The PDK used here is IHP SG13G2 with a modified .lib file: the timing, capacitance and power values were changed, while the .lef, .gds and wire RC files are unchanged. All results below are for the modified .lib, and differ from what the original PDK gives.

$ cat config.mk
export PLATFORM = ihp-sg13g2
export DESIGN_NAME = serial_adder
export DESIGN_NICKNAME = d
export VERILOG_FILES = /design/src/rtl/serial_adder_pkg.sv /design/src/rtl/fa_df.sv /design/src/rtl/serial_adder.sv
export SDC_FILE = /design/constraint.sdc
export NUM_CORES = 1
export LEC_CHECK = 0
export BUFFER_PORTS_ARGS = -buffer_cell sg13g2_buf_2
export CAP_MARGIN = 5
export CORE_ASPECT_RATIO = 1.5
export CORE_MARGIN = 20
export CORE_UTILIZATION = 59
export DETAILED_ROUTE_END_ITERATION = 10
export LIB_FILES = /design/modified/sg13g2_stdcell_typ_1p20V_25C.lib
export PLACE_DENSITY = 0.92
export RECOVER_POWER = 25
export SYNTH_ARGS = -nofsm -noshare
export SYNTH_HDL_FRONTEND = slang
export SYNTH_SLANG_ARGS = --single-unit
$ cat constraint.sdc
create_clock -name clk -period 2.3 [get_ports clk]
set_input_delay 0.46 -clock clk [delete_from_list [all_inputs] [get_ports clk]]
set_output_delay 0.46 -clock clk [all_outputs]
set_load 0.1 [all_outputs]
$ cat src/rtl/serial_adder_pkg.sv
// Shared types and helpers for the bit-serial adder.
// State encodings and counter sizing live here.
package serial_adder_pkg;

  typedef enum logic [1:0] {
    IDLE = 2'd0,
    RUN  = 2'd1,
    DONE = 2'd2
  } state_t;

  function automatic int clog2(input int n);
    int r;
    r = 0;
    for (int i = 0; i < 32; i++) begin
      if ((1 << i) < n) r = i + 1;
    end
    return r;
  endfunction

endpackage

$ cat src/rtl/fa_df.sv
// Data-flow single-bit full adder.
// Serves as the one-bit datapath slice of the serial adder.
module fa_df (
  input  logic a,
  input  logic b,
  input  logic cin,
  output logic sum,
  output logic cout
);

  logic p;

  assign p    = a ^ b;
  assign sum  = p ^ cin;
  assign cout = (a & b) | (cin & p);

endmodule

$ cat src/rtl/serial_adder.sv
// Bit-serial adder: one operand bit per clock through a single full adder.
// Result is published in one shot when the last bit has been processed.
module serial_adder
  import serial_adder_pkg::*;
#(
  parameter int WIDTH = 8
) (
  input  logic             clk,
  input  logic             rst,
  input  logic             start,
  input  logic [WIDTH-1:0] a,
  input  logic [WIDTH-1:0] b,
  input  logic             cin,
  output logic             busy,
  output logic             done,
  output logic [WIDTH-1:0] sum,
  output logic             cout
);

  localparam int CW = clog2(WIDTH);

  state_t state;
  state_t state_n;

  logic [WIDTH-1:0] sa;
  logic [WIDTH-1:0] sb;
  logic [WIDTH-1:0] ss;
  logic             carry;
  logic [CW-1:0]    cnt;

  logic fa_s;
  logic fa_c;
  logic last;
  logic accept;

  fa_df u_fa (
    .a    (sa[0]),
    .b    (sb[0]),
    .cin  (carry),
    .sum  (fa_s),
    .cout (fa_c)
  );

  assign last   = (cnt == CW'(WIDTH - 1));
  assign accept = start & (state != RUN);

  always_ff @(posedge clk) begin
    if (rst) begin
      state <= IDLE;
    end else begin
      state <= state_n;
    end
  end

  always_comb begin
    state_n = state;
    unique case (state)
      IDLE: begin
        if (start) state_n = RUN;
      end
      RUN: begin
        if (last) state_n = DONE;
      end
      DONE: begin
        state_n = start ? RUN : IDLE;
      end
      default: state_n = IDLE;
    endcase
  end

  always_comb begin
    busy = 1'b0;
    done = 1'b0;
    unique case (state)
      RUN:     busy = 1'b1;
      DONE:    done = 1'b1;
      default: ;
    endcase
  end

  // Datapath: operands captured only on an accepted start, shifted in RUN.
  always_ff @(posedge clk) begin
    if (rst) begin
      sa    <= '0;
      sb    <= '0;
      ss    <= '0;
      carry <= 1'b0;
      cnt   <= '0;
      sum   <= '0;
      cout  <= 1'b0;
    end else if (state == RUN) begin
      sa    <= sa >> 1;
      sb    <= sb >> 1;
      ss    <= {fa_s, ss[WIDTH-1:1]};
      carry <= fa_c;
      cnt   <= cnt + CW'(1);
      if (last) begin
        sum  <= {fa_s, ss[WIDTH-1:1]};
        cout <= fa_c;
      end
    end else if (accept) begin
      sa    <= a;
      sb    <= b;
      ss    <= '0;
      carry <= cin;
      cnt   <= '0;
    end
  end

endmodule

$ cat ihp-sg13g2_excerpts/config.mk
# From ihp-sg13g2/config.mk (excerpt)
# The design's config.mk overrides what is set with ?=.
export DONT_USE_CELLS += \
sg13g2_lgcp_1 \
sg13g2_sighold \
sg13g2_slgcp_1 \
sg13g2_dfrbp_2
export IO_PLACER_V ?= Metal2
export IO_PLACER_H ?= Metal3
export CORE_MARGIN ?= 17.5
export PLACE_DENSITY ?= 0.65
export MIN_ROUTING_LAYER    ?= Metal2
export MAX_ROUTING_LAYER    ?= Metal5
$ cat ihp-sg13g2_excerpts/tech.lef
# From ihp-sg13g2/lef/sg13g2_tech.lef (excerpt)
LAYER Metal2
  TYPE ROUTING ;
  DIRECTION VERTICAL ;
  PITCH 0.48 ;
  WIDTH 0.20 ;
END Metal2
LAYER Metal3
  TYPE ROUTING ;
  DIRECTION HORIZONTAL ;
  PITCH 0.42 ;
  WIDTH 0.20 ;
END Metal3
LAYER Metal4
  TYPE ROUTING ;
  DIRECTION VERTICAL ;
  PITCH 0.48 ;
  WIDTH 0.20 ;
END Metal4
LAYER Metal5
  TYPE ROUTING ;
  DIRECTION HORIZONTAL ;
  PITCH 0.42 ;
  WIDTH 0.20 ;
END Metal5
# From ihp-sg13g2/lef/sg13g2_stdcell.lef (excerpt)
SITE CoreSite
  CLASS CORE ;
  SIZE 0.48 BY 3.78 ;
END CoreSite
$ cat ihp-sg13g2_excerpts/setRC.tcl
# From ihp-sg13g2/setRC.tcl (excerpt)
# kohm/um and pF/um, for estimates until the routed wires are extracted.
set_layer_rc -layer Metal2 -resistance 2.53519E-03 -capacitance 1.69121E-04
set_layer_rc -layer Metal3 -resistance 1.54329E-03 -capacitance 1.82832E-04
set_layer_rc -layer Metal4 -resistance 6.31424E-04 -capacitance 1.66454E-04
set_layer_rc -layer Metal5 -resistance 6.84051E-04 -capacitance 8.57431E-05
set_wire_rc -signal -resistance 2.07259E-03 -capacitance 1.73072E-04
set_wire_rc -clock -resistance 2.48603E-03 -capacitance 1.44812E-04
$ cat ihp-sg13g2_excerpts/modified/cells.lib
/* modified .lib: these are not the original PDK's values */
/* Excerpt of the modified library that the flow read. It holds, for a selection of cell families,
   the type with the most total area after synthesis of the first run. It also covers part of the
   worst setup path after layout of the first run. Delay tables are given for some arcs of that
   path, cut to the rows and columns near its slews and loads. Further tables are examples, with
   their first few index points only. Other cells, attributes and tables are omitted. */
/* /design/modified/sg13g2_stdcell_typ_1p20V_25C.lib (modified) */
library (sg13g2_stdcell_typ_1p20V_25C) {
  delay_model : table_lookup;
  capacitive_load_unit (1,pf);
  leakage_power_unit : "1pW";
  time_unit : "1ns";
  voltage_unit : "1V";
  input_threshold_pct_fall : 50;
  input_threshold_pct_rise : 50;
  nom_voltage : 1.2;
  output_threshold_pct_fall : 50;
  output_threshold_pct_rise : 50;
  slew_lower_threshold_pct_fall : 20;
  slew_lower_threshold_pct_rise : 20;
  slew_upper_threshold_pct_fall : 80;
  slew_upper_threshold_pct_rise : 80;
  power_lut_template (POWER_7x7ds1) {
    variable_1 : input_transition_time;
    variable_2 : total_output_net_capacitance;
  }
  lu_table_template (TIMING_DELAY_7x7ds1) {
    variable_1 : input_net_transition;
    variable_2 : total_output_net_capacitance;
  }
  power_lut_template (passive_POWER_7x1ds1) {
    variable_1 : input_transition_time;
  }
  cell (sg13g2_a21oi_1) {
    area : 9.072;
    cell_leakage_power : 225.52;
    pin (Y) {
      direction : "output";
      function : "!((A1*A2)+B1)";
      timing () {
        related_pin : "A1";
        timing_sense : negative_unate;
        timing_type : combinational;
        cell_rise (TIMING_DELAY_7x7ds1) {
          index_1 ("0.0186, 0.0966, 0.174");
          index_2 ("0.001, 0.0234");
          values ( \
            "0.050663, 0.192999", \
            "0.0784596, 0.228055", \
            "0.0936755, 0.257528" \
          );
        }
      }
    }
    pin (A1) {
      direction : "input";
      capacitance : 0.00331531;
      rise_capacitance : 0.00328451;
      fall_capacitance : 0.00334611;
    }
    pin (A2) {
      direction : "input";
      capacitance : 0.00335444;
      rise_capacitance : 0.0034054;
      fall_capacitance : 0.00330348;
    }
    pin (B1) {
      direction : "input";
      capacitance : 0.00316612;
      rise_capacitance : 0.00324368;
      fall_capacitance : 0.00308857;
    }
  }
  cell (sg13g2_and2_1) {
    area : 9.072;
    cell_leakage_power : 273.844;
    pin (X) {
      direction : "output";
      function : "(A*B)";
      timing () {
        related_pin : "A";
        timing_sense : positive_unate;
        timing_type : combinational;
        cell_rise (TIMING_DELAY_7x7ds1) {
          index_1 ("0.0186, 0.0966, 0.174");
          index_2 ("0.001, 0.0234, 0.039");
          values ( \
            "0.0928165, 0.189115, 0.250299", \
            "0.137882, 0.235543, 0.296621", \
            "0.167455, 0.266273, 0.327667" \
          );
        }
      }
    }
    pin (A) {
      direction : "input";
      capacitance : 0.00335618;
      rise_capacitance : 0.00335857;
      fall_capacitance : 0.00335378;
    }
    pin (B) {
      direction : "input";
      capacitance : 0.00334768;
      rise_capacitance : 0.00341814;
      fall_capacitance : 0.00327722;
    }
  }
  cell (sg13g2_buf_1) {
    area : 7.2576;
    cell_leakage_power : 254.832;
    pin (X) {
      direction : "output";
      function : "A";
      timing () {
        related_pin : "A";
        timing_sense : positive_unate;
        timing_type : combinational;
        cell_fall (TIMING_DELAY_7x7ds1) {
          index_1 ("0.174, 0.3294, 0.6408");
          index_2 ("0.001, 0.0234, 0.039, 0.0648");
          values ( \
            "0.115963, 0.17981, 0.218374, 0.281726", \
            "0.145998, 0.214048, 0.252507, 0.31593", \
            "0.185537, 0.260999, 0.299497, 0.362769" \
          );
        }
      }
    }
    pin (A) {
      direction : "input";
      capacitance : 0.00224076;
      rise_capacitance : 0.0022698;
      fall_capacitance : 0.00221171;
    }
  }
  cell (sg13g2_buf_2) {
    area : 9.072;
    pin (X) {
      direction : "output";
      function : "A";
      timing () {
        related_pin : "A";
        timing_sense : positive_unate;
        timing_type : combinational;
        cell_rise (TIMING_DELAY_7x7ds1) {
          index_1 ("0.0966, 0.174, 0.3294");
          index_2 ("0.0468, 0.078, 0.1296");
          values ( \
            "0.181195, 0.229284, 0.308375", \
            "0.209472, 0.257634, 0.336823", \
            "0.252689, 0.300067, 0.378795" \
          );
        }
      }
    }
    pin (A) {
      direction : "input";
      capacitance : 0.00259307;
      rise_capacitance : 0.00263637;
      fall_capacitance : 0.00254976;
    }
  }
  cell (sg13g2_dfrbpq_1) {
    area : 48.9888;
    cell_leakage_power : 1179.29;
    pin (Q) {
      direction : "output";
      function : "IQ";
      timing () {
        related_pin : "CLK";
        timing_sense : non_unate;
        timing_type : rising_edge;
        cell_rise (TIMING_DELAY_7x7ds1) {
          index_1 ("0.0186, 0.0966");
          index_2 ("0.001, 0.0234, 0.039");
          values ( \
            "0.248536, 0.352274, 0.421146", \
            "0.308274, 0.412926, 0.481983" \
          );
        }
      }
    }
    pin (CLK) {
      direction : "input";
      capacitance : 0.00396064;
      rise_capacitance : 0.00424617;
      fall_capacitance : 0.00362752;
      internal_power () {
        rise_power (passive_POWER_7x1ds1) {
          index_1 ("0.0186, 0.0966");
          values ( \
            "0.0130352, 0.0125794" \
          );
        }
      }
    }
    pin (D) {
      direction : "input";
      capacitance : 0.00203006;
      rise_capacitance : 0.00201563;
      fall_capacitance : 0.0020445;
    }
    pin (RESET_B) {
      direction : "input";
      capacitance : 0.00727392;
      rise_capacitance : 0.00728812;
      fall_capacitance : 0.00726208;
    }
    ff (IQ,IQN) {
      clear : "RESET_B'";
      clocked_on : "CLK";
      next_state : "D";
    }
  }
  cell (sg13g2_inv_1) {
    area : 5.4432;
    cell_leakage_power : 139.237;
    pin (Y) {
      direction : "output";
      function : "!(A)";
      timing () {
        related_pin : "A";
        timing_sense : negative_unate;
        timing_type : combinational;
        cell_rise (TIMING_DELAY_7x7ds1) {
          index_1 ("0.0186, 0.0966, 0.174");
          index_2 ("0.0234, 0.039");
          values ( \
            "0.13159, 0.198612", \
            "0.197437, 0.26713", \
            "0.249597, 0.327417" \
          );
        }
      }
    }
    pin (A) {
      direction : "input";
      capacitance : 0.00301082;
      rise_capacitance : 0.00306516;
      fall_capacitance : 0.0029565;
    }
  }
  cell (sg13g2_mux2_1) {
    area : 18.144;
    cell_leakage_power : 364.582;
    pin (X) {
      direction : "output";
      function : "(!S*A0)+(S*A1)";
      timing () {
        related_pin : "A0";
        timing_sense : positive_unate;
        timing_type : combinational;
        cell_rise (TIMING_DELAY_7x7ds1) {
          index_1 ("0.0186, 0.0966");
          index_2 ("0.001, 0.0234, 0.039");
          values ( \
            "0.0917597, 0.173782, 0.225339", \
            "0.133007, 0.215416, 0.267085" \
          );
        }
      }
      internal_power () {
        related_pin : "S";
        rise_power (POWER_7x7ds1) {
          index_1 ("0.0186, 0.0966, 0.174");
          index_2 ("0.001, 0.0234, 0.039");
          values ( \
            "0.0106198, 0.0110651, 0.0110973", \
            "0.010513, 0.0109357, 0.011004", \
            "0.0104764, 0.0108163, 0.0108884" \
          );
        }
      }
    }
    pin (A0) {
      direction : "input";
      capacitance : 0.00339227;
      rise_capacitance : 0.00344407;
      fall_capacitance : 0.00334046;
    }
    pin (A1) {
      direction : "input";
      capacitance : 0.00351922;
      rise_capacitance : 0.00357082;
      fall_capacitance : 0.00346763;
    }
    pin (S) {
      direction : "input";
      capacitance : 0.00616138;
      rise_capacitance : 0.00621784;
      fall_capacitance : 0.00610492;
    }
  }
  cell (sg13g2_nand2_1) {
    area : 7.2576;
    cell_leakage_power : 108.057;
    pin (Y) {
      direction : "output";
      function : "!(A*B)";
    }
    pin (A) {
      direction : "input";
      capacitance : 0.00331882;
      rise_capacitance : 0.00336679;
      fall_capacitance : 0.00327085;
    }
    pin (B) {
      direction : "input";
      capacitance : 0.00342484;
      rise_capacitance : 0.00356043;
      fall_capacitance : 0.00328923;
    }
  }
  cell (sg13g2_nand2b_2) {
    area : 14.5152;
    pin (Y) {
      direction : "output";
      function : "!(!A_N*B)";
      timing () {
        related_pin : "B";
        timing_sense : negative_unate;
        timing_type : combinational;
        cell_fall (TIMING_DELAY_7x7ds1) {
          index_1 ("0.0966, 0.174");
          index_2 ("0.001, 0.0468");
          values ( \
            "0.0606855, 0.21297", \
            "0.0753043, 0.257819" \
          );
        }
      }
    }
    pin (A_N) {
      direction : "input";
      capacitance : 0.00252963;
      rise_capacitance : 0.0025669;
      fall_capacitance : 0.00249237;
    }
    pin (B) {
      direction : "input";
      capacitance : 0.00645801;
      rise_capacitance : 0.00656464;
      fall_capacitance : 0.00635138;
    }
  }
  cell (sg13g2_nor2_1) {
    area : 7.2576;
    cell_leakage_power : 189.066;
    pin (Y) {
      direction : "output";
      function : "!(A+B)";
      timing () {
        related_pin : "A";
        timing_sense : negative_unate;
        timing_type : combinational;
        cell_rise (TIMING_DELAY_7x7ds1) {
          index_1 ("0.0186, 0.0966");
          index_2 ("0.001, 0.0234");
          values ( \
            "0.0427869, 0.176375", \
            "0.0669228, 0.208121" \
          );
        }
      }
      internal_power () {
        related_pin : "B";
        rise_power (POWER_7x7ds1) {
          index_1 ("0.0186, 0.0966");
          index_2 ("0.001, 0.0234, 0.039");
          values ( \
            "0.00285555, 0.00338965, 0.00339286", \
            "0.00274891, 0.00306585, 0.00311126" \
          );
        }
      }
    }
    pin (A) {
      direction : "input";
      capacitance : 0.00364882;
      rise_capacitance : 0.00361462;
      fall_capacitance : 0.00368302;
    }
    pin (B) {
      direction : "input";
      capacitance : 0.00350287;
      rise_capacitance : 0.00359132;
      fall_capacitance : 0.00341441;
    }
  }
  cell (sg13g2_o21ai_1) {
    area : 9.072;
    cell_leakage_power : 214.022;
    pin (Y) {
      direction : "output";
      function : "!((A1+A2)*B1)";
      timing () {
        related_pin : "A1";
        timing_sense : negative_unate;
        timing_type : combinational;
        cell_rise (TIMING_DELAY_7x7ds1) {
          index_1 ("0.0186, 0.0966");
          index_2 ("0.001, 0.0234, 0.039");
          values ( \
            "0.0955833, 0.319787, 0.473307", \
            "0.136348, 0.366126, 0.520051" \
          );
        }
      }
    }
    pin (A1) {
      direction : "input";
      capacitance : 0.0047876;
      rise_capacitance : 0.00491914;
      fall_capacitance : 0.00465607;
    }
    pin (A2) {
      direction : "input";
      capacitance : 0.00474365;
      rise_capacitance : 0.00500911;
      fall_capacitance : 0.0044782;
    }
    pin (B1) {
      direction : "input";
      capacitance : 0.00455767;
      rise_capacitance : 0.00468546;
      fall_capacitance : 0.00442989;
    }
  }
  cell (sg13g2_or2_1) {
    area : 9.072;
    cell_leakage_power : 196.47;
    pin (X) {
      direction : "output";
      function : "(A+B)";
      timing () {
        related_pin : "A";
        timing_sense : positive_unate;
        timing_type : combinational;
        cell_rise (TIMING_DELAY_7x7ds1) {
          index_1 ("0.0186, 0.0966");
          index_2 ("0.001, 0.0234, 0.039");
          values ( \
            "0.0682037, 0.148033, 0.200587", \
            "0.113172, 0.193634, 0.246252" \
          );
        }
      }
    }
    pin (A) {
      direction : "input";
      capacitance : 0.00244406;
      rise_capacitance : 0.00243471;
      fall_capacitance : 0.00245341;
    }
    pin (B) {
      direction : "input";
      capacitance : 0.00227415;
      rise_capacitance : 0.00232547;
      fall_capacitance : 0.00222282;
    }
  }
  cell (sg13g2_tiehi) {
    area : 7.2576;
    cell_leakage_power : 112.648;
    pin (L_HI) {
      direction : "output";
      function : "1";
    }
  }
  cell (sg13g2_xnor2_1) {
    area : 14.5152;
    cell_leakage_power : 492.761;
    pin (Y) {
      direction : "output";
      function : "!(A^B)";
      timing () {
        related_pin : "A";
        timing_sense : non_unate;
        timing_type : combinational;
        cell_rise (TIMING_DELAY_7x7ds1) {
          index_1 ("0.0186, 0.0966");
          index_2 ("0.001, 0.0234, 0.039");
          values ( \
            "0.0821381, 0.281487, 0.417284", \
            "0.123726, 0.33006, 0.466407" \
          );
        }
      }
    }
    pin (A) {
      direction : "input";
      capacitance : 0.00758942;
      rise_capacitance : 0.00763422;
      fall_capacitance : 0.00754461;
    }
    pin (B) {
      direction : "input";
      capacitance : 0.00686922;
      rise_capacitance : 0.00689797;
      fall_capacitance : 0.00684046;
    }
  }
}
Results with the modified .lib:
# [Word level (Yosys, flattened, before mapping)]
# Cells that the tools add are included.
[word_totals] register_bits=68 out_inout_bits=11 elab_cells=44
[classes] n_mux=16 n_eq_ne=6 bitwise=6 n_reduce_logical=5 n_addsub=1
[ops] cell="$mux 32" n=2
[ops] cell="$add 32x1->32 const B" n=1
[ops] cell="$eq 32x3->1 const B" n=1
[ops] cell="$mux 7" n=4
[ops] cell="$mux 8" n=2
[ops] cell="$pmux 2 s3" n=1
[ops] cell="$mux 1" n=5
[ops] cell="$mux 2" n=2
[ops] cell="$ne 2x2->1 const B" n=2
[ops] cell="$reduce_and 2->1" n=2
[ops] cell="$and 1x1->1" n=3
[ops] cell="$eq 2x1->1 const B" n=1
[ops] cell="$eq 2x2->1 const B" n=1
[ops] cell="$logic_not 2->1" n=1
[ops] cell="$ne 2x1->1 const B" n=1
[ops] cell="$reduce_bool 2->1" n=1
[ops] cell="$reduce_or 2->1" n=1
[ops] cell="$xor 1x1->1" n=2
[ops] cell="$or 1x1->1" n=1

# [Longest topological paths before layout]
# Gate-level depths: netlist of the first run.
[logic_depth] ltp_word=4 depth_mapped=7 ltp_nobuf=5

# [Hierarchy]
# From an unflattened synthesis of the first run, not the netlist that was laid out.
[hier_totals] cells_unflattened=391 area_unflattened_um2=6415.7
[by_module_without_submodules] mod="serial_adder" cells_per_inst=386 n_inst=1 area_per_inst_um2=6363.1
[by_module_without_submodules] mod="fa_df" cells_per_inst=5 n_inst=1 area_per_inst_um2=52.6

# [Worst setup path before layout of the first run]
# Ideal clock, no wire load.
[synth_path] path_kind="register to output" from="register state[0]" to="output port busy" path_slack_ns=0.623 arrival_ns=1.217 n_path_buf=1 path_stages_with_launch=4 cell_sequence="dfrbpq_1 -> nand2b_2 -> inv_1 -> buf_1"
[synth_via] elab_chain_cells=2
[synth_lines] element="start: declaration" line="serial_adder.sv:22" rtl="state_t state;"
[synth_lines] element="start signal: assignment" line="serial_adder.sv:51" rtl="state <= state_n;"
[synth_lines] element="$eq 2x1->1" line="serial_adder.sv:74" rtl="unique case (state)"
[synth_lines] element="$mux 1" line="serial_adder.sv:74"
[synth_lines] element="end: declaration" line="serial_adder.sv:14" rtl="output logic busy,"
# No other way between the ends.

# [Worst setup path after layout of the first run]
# Ends and elaborated chain as after synthesis.

# [The excerpt's cells in the synthesized netlist of the first run]
[synth_cell_usage] cell_type="dfrbpq_1" n=67 total_area_um2=3282.2
[synth_cell_usage] cell_type="mux2_1" n=32 total_area_um2=580.6
[synth_cell_usage] cell_type="nor2_1" n=57 total_area_um2=413.7
[synth_cell_usage] cell_type="nand2_1" n=52 total_area_um2=377.4
[synth_cell_usage] cell_type="a21oi_1" n=32 total_area_um2=290.3
[synth_cell_usage] cell_type="buf_1" n=17 total_area_um2=123.4
[synth_cell_usage] cell_type="and2_1" n=10 total_area_um2=90.7
[synth_cell_usage] cell_type="xnor2_1" n=6 total_area_um2=87.1
[synth_cell_usage] cell_type="or2_1" n=6 total_area_um2=54.4
[synth_cell_usage] cell_type="buf_2" n=5 total_area_um2=45.4
[synth_cell_usage] cell_type="o21ai_1" n=3 total_area_um2=27.2
[synth_cell_usage] cell_type="inv_1" n=3 total_area_um2=16.3
[synth_cell_usage] cell_type="nand2b_2" n=1 total_area_um2=14.5
[synth_cell_usage] cell_type="tiehi" n=1 total_area_um2=7.3
[synth_cell_usage] cell_type="other types (14)" n=91 total_area_um2=979.8
[synth_cell_usage] cell_type="total" n=383 total_area_um2=6390.3

# [Cell delays on the worst setup path of the routed design of the first run]
# Loads are pin plus wire capacitance. Wire resistance can move a delay away from a plain table lookup.
[layout_path_start] path_kind="register to output" launch_clock_arrival_ns=0.3682
[layout_path_arcs] cell_type="dfrbpq_1" pins="CLK -> Q" edge_in_out="rise -> rise" input_wire_delay_ns=0.0000 in_slew_ns=0.0383 fanout=4 load_pF=0.0222 cell_delay_ns=0.3621 t_out_ns=0.7303
[layout_path_arcs] cell_type="nand2b_2" pins="B -> Y" edge_in_out="rise -> fall" input_wire_delay_ns=0.0002 in_slew_ns=0.1546 fanout=8 load_pF=0.0390 cell_delay_ns=0.2162 t_out_ns=0.9466
[layout_path_arcs] cell_type="buf_1" pins="A -> X" edge_in_out="fall -> fall" input_wire_delay_ns=0.0008 in_slew_ns=0.1888 fanout=6 load_pF=0.0300 cell_delay_ns=0.1991 t_out_ns=1.1466
[layout_path_arcs] cell_type="inv_1" pins="A -> Y" edge_in_out="fall -> rise" input_wire_delay_ns=0.0006 in_slew_ns=0.1102 fanout=6 load_pF=0.0325 cell_delay_ns=0.2477 t_out_ns=1.3949
[layout_path_arcs] cell_type="buf_2" pins="A -> X" edge_in_out="rise -> rise" input_wire_delay_ns=0.0004 in_slew_ns=0.2236 fanout=1 load_pF=0.1051 cell_delay_ns=0.3113 t_out_ns=1.7066
[layout_path_end] arrival_ns=1.7086 required_time_ns=1.8400 path_slack_ns=0.1314

Results with the modified .lib:
==> qor.csv, run 1 <==
metric,value,unit
num_vias,3059,
synth_area_leaders,"dfrbpq_1 (51%), mux2_1 (9.1%), nor2_1 (6.5%)",
critPathCaptureType,output pin,
yosysTopAreaCellShare,0.514,
drv_fanout,1,
rsz0062_at_grt,false,
wl_metal4,852,um
cts_tree,built,
fmax,461,MHz
cts_resized,0,
synth_area_leader_cell,dfrbpq_1,
root_buffer,buf_4,
initial_utilization,0.606,
fin_area,7760,um^2
clk_pin_slew,40,ps
ys_seq_elements,67,
peakVddDrop,3620,uV
wl_metal3,3960,um
drt_iter0_markers,181,
fin_crit,2170,ps
ys_seq_area_frac,0.514,
taps,0,
dr.pass1.iters,4,
status,finished with violations,
grt_use_total,0.0773,
design.core.area,10500,um^2
overflow,0,
syn-instance-count,383,
wirelength,11200,um
cts.htree.levels,4,
critPathArrivalTime,1710,ps
postCtsSetupRepairBufs,0,
drv_cap,0,
synth_cell_types,28,
placed_cell_area,7200,um^2
yosysWarnings,1,
wl_per_cell,21.6,um
die_area,20900,um^2
power,3.25,mW
io_pins,31,
violations,fanout limit,
power_density,419,nW/um^2
ant_nets,0,
skew,4.85,ps
antenna_found_initial,0,
synthTopCellsByCount,"dfrbpq_1 (67), nor2_1 (57), nand2_1 (52), a21oi_1 (32), mux2_1 (32)",
hold_viol_final,0,
hp-class,in2reg,
post-route-period-util,0.943,
drive_above_1_share,0.104,
die_h,167,um
synthFlopType,dfrbpq_1,
n_antenna_cell,0,
hpwl,8180,um
postCtsHoldBufs,0,
tightestPinTransition,469,ps
grt_pass1_vias,2921,
gp_congestion,0.480,
port-buffer-count,30,
leakagePower,452,nW
drc,0,
cts_buffer_depth,2,
grt_pass1_wl,18100,um
slew_headroom,0.813,
synth.most_common_cell,dfrbpq_1,
clock-sinks,67,
maxSlewViolCount,0,
finalSetupTns,0,ps
routed_via_density,5.91,
rows,33,
setup_violations,0,
numCtsBuffers,17,
required,1840,ps
reg2reg_slack,300,ps
chipWidth,125,um
grt_max_degree,17,
start_kind,flip-flop,
drt-metal2-wl,6360,um
highest_layer,Metal4,
synthesis.area,6390,um^2
worstPathMaxFanout,8,
synth_area_per_cell,16.7,um^2
area_delta_synth_final,21.4,%
nets,527,
crit_type,reg2out,
clkLatencyLatePin,370,ps
-- worst paths after layout --
kind / start / to / depth (start not counted)
max: state[0]$_SDFFE_PP0P_ / busy / 4
min: rst / sb[7]$_SDFFE_PP0P_ / 2
max reg2reg: cnt[2]$_SDFFE_PP0P_ / cnt[13]$_SDFFE_PP0P_ / 6
min reg2reg: sum[2]$_SDFFE_PP0P_ / sum[2]$_SDFFE_PP0P_ / 2
-- layout make-up --
cell class / count / area (um^2)
Clock buffer: 30 / 581
Timing Repair Buffer: 61 / 479
Multi-Input combinational cell: 290 / 2920
Fill cell: 423 / 2780
Inverter: 3 / 16.3
Sequential cell: 67 / 3280
Tie cell: 67 / 486
-- logic make-up after synthesis --
group                     Yosys count  synth area share
AOI/OAI and AO/OA                  36            0.0517
xor gates and xnor gates            7            0.0159
buffers and inverters              25            0.0290
DFF                                67             0.514
muxes                              32            0.0909
other                               1           0.00114
and+or+nand+nor                   215             0.298
-- metal layers --
layer | up-vias | GRT usage
Metal5 | - | 0
Metal4 | 0 | 0.00713
Metal3 | 130 | 0.0956
Metal2 | 1349 | 0.223
Metal1 | 1580 | -
-- where the power goes --
group / internal (mW) / switching, mW
combinational: 0.0606 / 0.0972
sequential: 1.90 / 0.0146
clock: 0.786 / 0.396
total: 2.75 / 0.508
-- registers in the layout, summed over array words and instances (netlist names) --
| name | count |
|---|---|
| carry | 1 |
| cout | 1 |
| sb | 8 |
| sum | 8 |
| cnt | 32 |
| state | 2 |
| sa | 8 |
| ss | 7 |
-- critical path, stage by stage (launching register included) --
cell      delay, ps
dfrbpq_1        360
nand2b_2        220
buf_1           200
inv_1           250
buf_2           310
-- metrics by stage --
step	cells	hold WS (ps)	worst slack [ps]	utilization
6_report	518	306	131	0.736
5_1_grt	518	283	5.24	0.736
4_1_cts	518	292	128	0.738
3_5_place_dp	488	440	352	0.683
3_3_place_gp	488	436	445	0.683
2_1_floorplan	449	426	623	-
-- cell usage in the layout (no fill, tap or decap), types with 4 or more instances in the layout --
cell type / instances
buf_1: 41
and2_1: 10
nand2_1: 52
xnor2_1: 6
nand3b_1: 12
tiehi: 67
buf_4: 14
a21oi_1: 32
nor2b_1: 4
or2_1: 6
nor3_1: 18
nand3_1: 22
nand4_1: 15
buf_8: 16
nor4_1: 8
buf_2: 20
dfrbpq_1: 67
nor2_1: 57
mux2_1: 32
(Power assumes the default switching activity.)
==> run 2: changes to the inputs <==
--- a/config.mk
+++ b/config.mk
@@ -5,15 +5,17 @@
 export SDC_FILE = /design/constraint.sdc
 export NUM_CORES = 1
 export LEC_CHECK = 0
+export ABC_AREA = 1
 export BUFFER_PORTS_ARGS = -buffer_cell sg13g2_buf_2
 export CAP_MARGIN = 5
 export CORE_ASPECT_RATIO = 1.5
 export CORE_MARGIN = 20
-export CORE_UTILIZATION = 59
+export CORE_UTILIZATION = 58
 export DETAILED_ROUTE_END_ITERATION = 10
 export LIB_FILES = /design/modified/sg13g2_stdcell_typ_1p20V_25C.lib
 export PLACE_DENSITY = 0.92
 export RECOVER_POWER = 25
 export SYNTH_ARGS = -nofsm -noshare
 export SYNTH_HDL_FRONTEND = slang
+export SYNTH_HIERARCHICAL = 1
 export SYNTH_SLANG_ARGS = --single-unit
Results with the modified .lib:
==> qor.csv, run 2 <==
metric,value,unit
leakagePower,379,nW
clk_pin_slew,40,ps
numCtsBuffers,17,
cts_resized,0,
tightestPinTransition,465,ps
clkLatencyLatePin,370,ps
die_h,163,um
combPwrFrac,0.045,
slowest_stage,dfrbpq_1,
drc,0,
root_buffer,buf_4,
critPathMostFrequentCell,nor3_2,
synthTopCellsByCount,"dfrbpq_1 (67), nor2_1 (65), a21oi_1 (37), inv_1 (37), nor3_1 (37)",
yosysTopAreaCellShare,0.557,
placed_cells,478,
post-route-util,0.762,
internal_power,2.72,mW
cts_buffer_depth,2,
initial_utilization,0.613,
gp_congestion,0.456,
setup_violations,0,
synth_cell_types,24,
postCtsHoldBufs,0,
required,2450,ps
multiInputGateArea,2220,um^2
whs,323,ps
cts.htree.levels,4,
regArea,3280,um^2
placed_cell_area,6730,um^2
nets,523,
clock-sinks,67,
ys_seq_area_frac,0.557,
fmax,471,MHz
dr.pass1.iters,4,
rsz0062_at_grt,false,
synthesis.area,5890,um^2
grt_max_degree,17,
highest_layer,Metal5,
reg2reg_slack,180,ps
syn-instance-count,371,
taps,0,
chipWidth,122,um
start_kind,flip-flop,
die_area,20000,um^2
fin_crit,2120,ps
critPathCaptureType,flip-flop,
design.core.area,9620,um^2
wl_metal4,637,um
wl_per_cell,20.8,um
violations,fanout limit,
fin_area,7330,um^2
power_density,440,nW/um^2
overflow,0,
final_cell_mix,"dfrbpq_1 (67), tiehi (67), nor2_1 (65), buf_1 (41)",
worstPathMaxFanout,7,
synth.most_common_cell,dfrbpq_1,
wl_metal3,3870,um
crit_type,reg2reg,
synthFlopType,dfrbpq_1,
clock_power_share,0.365,
skew,4.91,ps
p_sw_frac,0.156,
antenna_found_initial,0,
crit_path_cell_trace,inv_1 -> nor2_1 -> nand2_2 -> nor3_2 -> nand3_1 -> nor3_2 -> nand3_1 -> buf_4 -> nor3_2 -> nand2_2 -> a21oi_1,
preCtsSetupSlack,-12.9,ps
synth_area_per_cell,15.9,um^2
regMostFlops,cnt,
cts_tree,built,
grt_pass1_vias,2915,
status,finished with violations,
pwr-share-seq,0.590,
yosysWarnings,4,
instances_no_fill,514,
fill_cells,409,
ant_nets,0,
maxSlewViolCount,0,
rows,31,
hp-class,in2reg,
drt_iter0_markers,252,
area_delta_synth_final,24.3,%
hpwl,7880,um
largest_reg_flops,32,
critPathMaxStageDelay,320,ps
drv_cap,0,
drive_above_1_share,0.150,
io_pins,31,
ys_seq_elements,67,
critPathArrivalTime,2280,ps
routed_via_density,5.66,
synth_area_leader_cell,dfrbpq_1,
switching_power,504,uW
critPathBufInv,2,
post-route-period-util,0.923,
num_vias,2908,
layout_setup_ws,177,ps
drt-metal2-wl,6140,um
grt_use_total,0.0787,
n_antenna_cell,0,
crit_family,simple AND/OR/NAND/NOR gates,
port-buffer-count,30,
drv_fanout,1,
synth_area_leaders,"dfrbpq_1 (56%), nor2_1 (8.0%), a21oi_1 (5.7%)",
slew_headroom,0.814,
hold_viol_final,0,
peakVddDrop,4270,uV
grt_pass1_wl,17600,um
wirelength,10700,um
run 2: through the flow:
step | setup TNS (ps) | total power [mW]
floorplan | 0 | 2.02
global placement | 0 | 2.06
detailed placement | -12.9 | 2.07
CTS | 0 | 3.24
global route | 0 | 3.31
finish | 0 | 3.23
run 2: what timing repair did:
| action | 4_1_cts | 5_1_grt |
|---|---|---|
| setup buffers | 1 | 5 |
| endpoints found under the setup margin | 4 | 10 |
| pin swaps | 1 | 4 |
run 2: worst paths after layout:
| kind | depth (start not counted) | end | startpoint |
|---|---|---|---|
| min | 3 | sa[1]$_SDFFE_PP0P_ | a[1] |
| min reg2reg | 2 | cnt[13]$_SDFFE_PP0P_ | cnt[13]$_SDFFE_PP0P_ |
| max | 11 | cnt[22]$_SDFFE_PP0P_ | cnt[3]$_SDFFE_PP0P_ |
| max reg2reg | 11 | cnt[22]$_SDFFE_PP0P_ | cnt[3]$_SDFFE_PP0P_ |
run 2: worst register-to-register path: cells and delay by family, from the launching register on:
family	cells	stage delay (ps)
AOI/OAI and AO/OA	1	100
and+or+nand+nor	8	1220
DFF	1	320
buffers and inverters	2	270
run 2: logic make-up (layout without fill, tap and decap cells):
family          after synthesis  after routing  synth area share
simple gates                173            173             0.261
compound gates               70             70             0.117
other cells                   1             67           0.00123
buf+inv                      60            137            0.0643
flops                        67             67             0.557
run 2: layout make-up:
cell class / count / area share
clock buffers: 30 / 0.0792
inverters: 44 / 0.0349
multi-input cells: 243 / 0.303
flip-flops and latches: 67 / 0.448
tie cells: 67 / 0.0663
repair buffers: 63 / 0.0686
run 2: power groups by stage:
stage	clock, mW	sequential (mW)	combinational (mW)
5_1_grt	1.24	1.91	0.160
3_3_place_gp	0	1.93	0.136
6_report	1.18	1.91	0.145
4_1_cts	1.19	1.91	0.142
2_1_floorplan	0	1.93	0.0977
3_5_place_dp	0	1.93	0.139
run 2: per-layer routing:
metal | vias up | GRT usage
Metal3 | 112 | 0.105
Metal1 | 1524 | -
Metal2 | 1269 | 0.219
Metal4 | 3 | 0.00373
Metal5 | - | 0
==> run 3: changes to the inputs <==
--- a/config.mk
+++ b/config.mk
@@ -5,12 +5,12 @@
 export SDC_FILE = /design/constraint.sdc
 export NUM_CORES = 1
 export LEC_CHECK = 0
-export ABC_AREA = 1
 export BUFFER_PORTS_ARGS = -buffer_cell sg13g2_buf_2
 export CAP_MARGIN = 5
 export CORE_ASPECT_RATIO = 1.5
 export CORE_MARGIN = 20
-export CORE_UTILIZATION = 58
+export CORE_UTILIZATION = 59
+export CTS_CLUSTER_SIZE = 6
 export DETAILED_ROUTE_END_ITERATION = 10
 export LIB_FILES = /design/modified/sg13g2_stdcell_typ_1p20V_25C.lib
 export PLACE_DENSITY = 0.92
Results with the modified .lib:
==> qor.csv, run 3 <==
metric,value,unit
status,finished with violations,
violations,fanout limit,
synth_area_leaders,"dfrbpq_1 (51%), a21oi_1 (4.9%), nor2_1 (4.8%)",
clkLatencyLatePin,370,ps
grt_use_total,0.0818,
preCtsSetupSlack,314,ps
num_vias,3237,
placed_cell_area,7240,um^2
routed_via_density,6.11,
ys_seq_elements,67,
drc,0,
cts_resized,0,
yosysTopAreaCellShare,0.512,
post-route-util,0.737,
yosysWarnings,4,
io_pins,31,
port-buffer-count,30,
worstPathMaxFanout,6,
overflow,0,
required,2460,ps
wirelength,11600,um
rsz0062_at_grt,false,
drive_above_1_share,0.104,
postCtsSetupRepairBufs,0,
leakagePower,445,nW
crit_type,reg2reg,
root_buffer,buf_4,
skew,3.90,ps
syn-instance-count,391,
nets,539,
instances_no_fill,530,
drt_iter0_markers,199,
hp-class,in2reg,
rows,33,
grt_pass1_wl,19400,um
synth_cell_types,30,
fmax,488,MHz
placed_cells,500,
finalSetupTns,0,ps
chipWidth,125,um
critPathCaptureType,flip-flop,
peakVddDrop,6480,uV
power_density,416,nW/um^2
hold_viol_final,0,
drv_fanout,1,
antenna_found_initial,0,
slew_headroom,0.811,
synth_area_per_cell,16.4,um^2
die_area,21000,um^2
gp_congestion,0.505,
fin_crit,2050,ps
power,3.25,mW
final_cell_mix,"dfrbpq_1 (67), tiehi (67), buf_1 (48), nor2_1 (42)",
cts.htree.levels,4,
cts_buffer_depth,2,
clk_pin_slew,40,ps
largest_reg_flops,32,
critPathArrivalTime,2200,ps
maxSlewViolCount,0,
design.core.area,10600,um^2
ant_nets,0,
clock-sinks,67,
synthesis.area,6420,um^2
regMostFlops,cnt,
post-route-period-util,0.891,
hpwl,8740,um
n_antenna_cell,0,
dr.pass1.iters,4,
initial_utilization,0.605,
postCtsHoldBufs,0,
area_delta_synth_final,21.7,%
fin_area,7810,um^2
synth_area_leader_cell,dfrbpq_1,
numCtsBuffers,17,
taps,0,
synthTopCellsByCount,"dfrbpq_1 (67), nor2_1 (42), a21oi_1 (35), nand2_1 (35)",
grt_pass1_vias,3103,
ys_seq_area_frac,0.512,
whs,288,ps
die_h,168,um
layout_setup_ws,251,ps
grt_max_degree,17,
setup_violations,0,
cts_tree,built,
drv_cap,0,
synth.most_common_cell,dfrbpq_1,
tightestPinTransition,474,ps
wl_per_cell,22.0,um
start_kind,flip-flop,
synthFlopType,dfrbpq_1,
[run 3: area by class of cell]
cell class	instances	area, um^2
flip-flops and latches	67	3280
fillers	460	2790
multi-input cells	291	2880
clock buffers	30	581
inverters	5	27.2
tie cells	67	486
repair buffers	70	548
[run 3: worst paths after layout]
| check | cells past startpoint | start | slack (ps) | to |
|---|---|---|---|---|
| setup reg to reg | 5 | cnt[16]$_SDFFE_PP0P_ | 250 | cnt[30]$_SDFFE_PP0P_ |
| hold reg to reg | 2 | sa[2]$_SDFFE_PP0P_ | 470 | sa[1]$_SDFFE_PP0P_ |
| setup / recovery | 5 | cnt[16]$_SDFFE_PP0P_ | 250 | cnt[30]$_SDFFE_PP0P_ |
| hold / removal | 2 | rst | 290 | cnt[0]$_SDFFE_PP0P_ |
[run 3: worst max-delay path, cell delays in order (launching register included)]
cell and delay [ps]:
dfrbpq_1 390, nand4_1 310, nor4_1 480, nand4_1 330, xor2_1 230, nor3_1 100
[run 3: report_power, final]
part	total [mW]	switching, mW	internal [mW]
Clock	1.18	0.392	0.786
Combinational	0.156	0.0953	0.0604
Sequential	1.91	0.0147	1.90
[run 3: kinds of logic after synthesis]
group | after synthesis | share of synthesized area
xor+xnor | 6 | 0.0136
compound gates | 66 | 0.106
simple gates | 206 | 0.293
buf+inv | 32 | 0.0376
mux | 13 | 0.0368
flops | 67 | 0.512
other cells | 1 | 0.00113
[run 3: per-layer routing]
metal	GRT usage	vias to the layer above	wire length, um
Metal1	-	1646	-
Metal2	0.237	1465	6580
Metal3	0.102	126	4300
Metal4	0.00512	0	765
Metal5	0	-	0
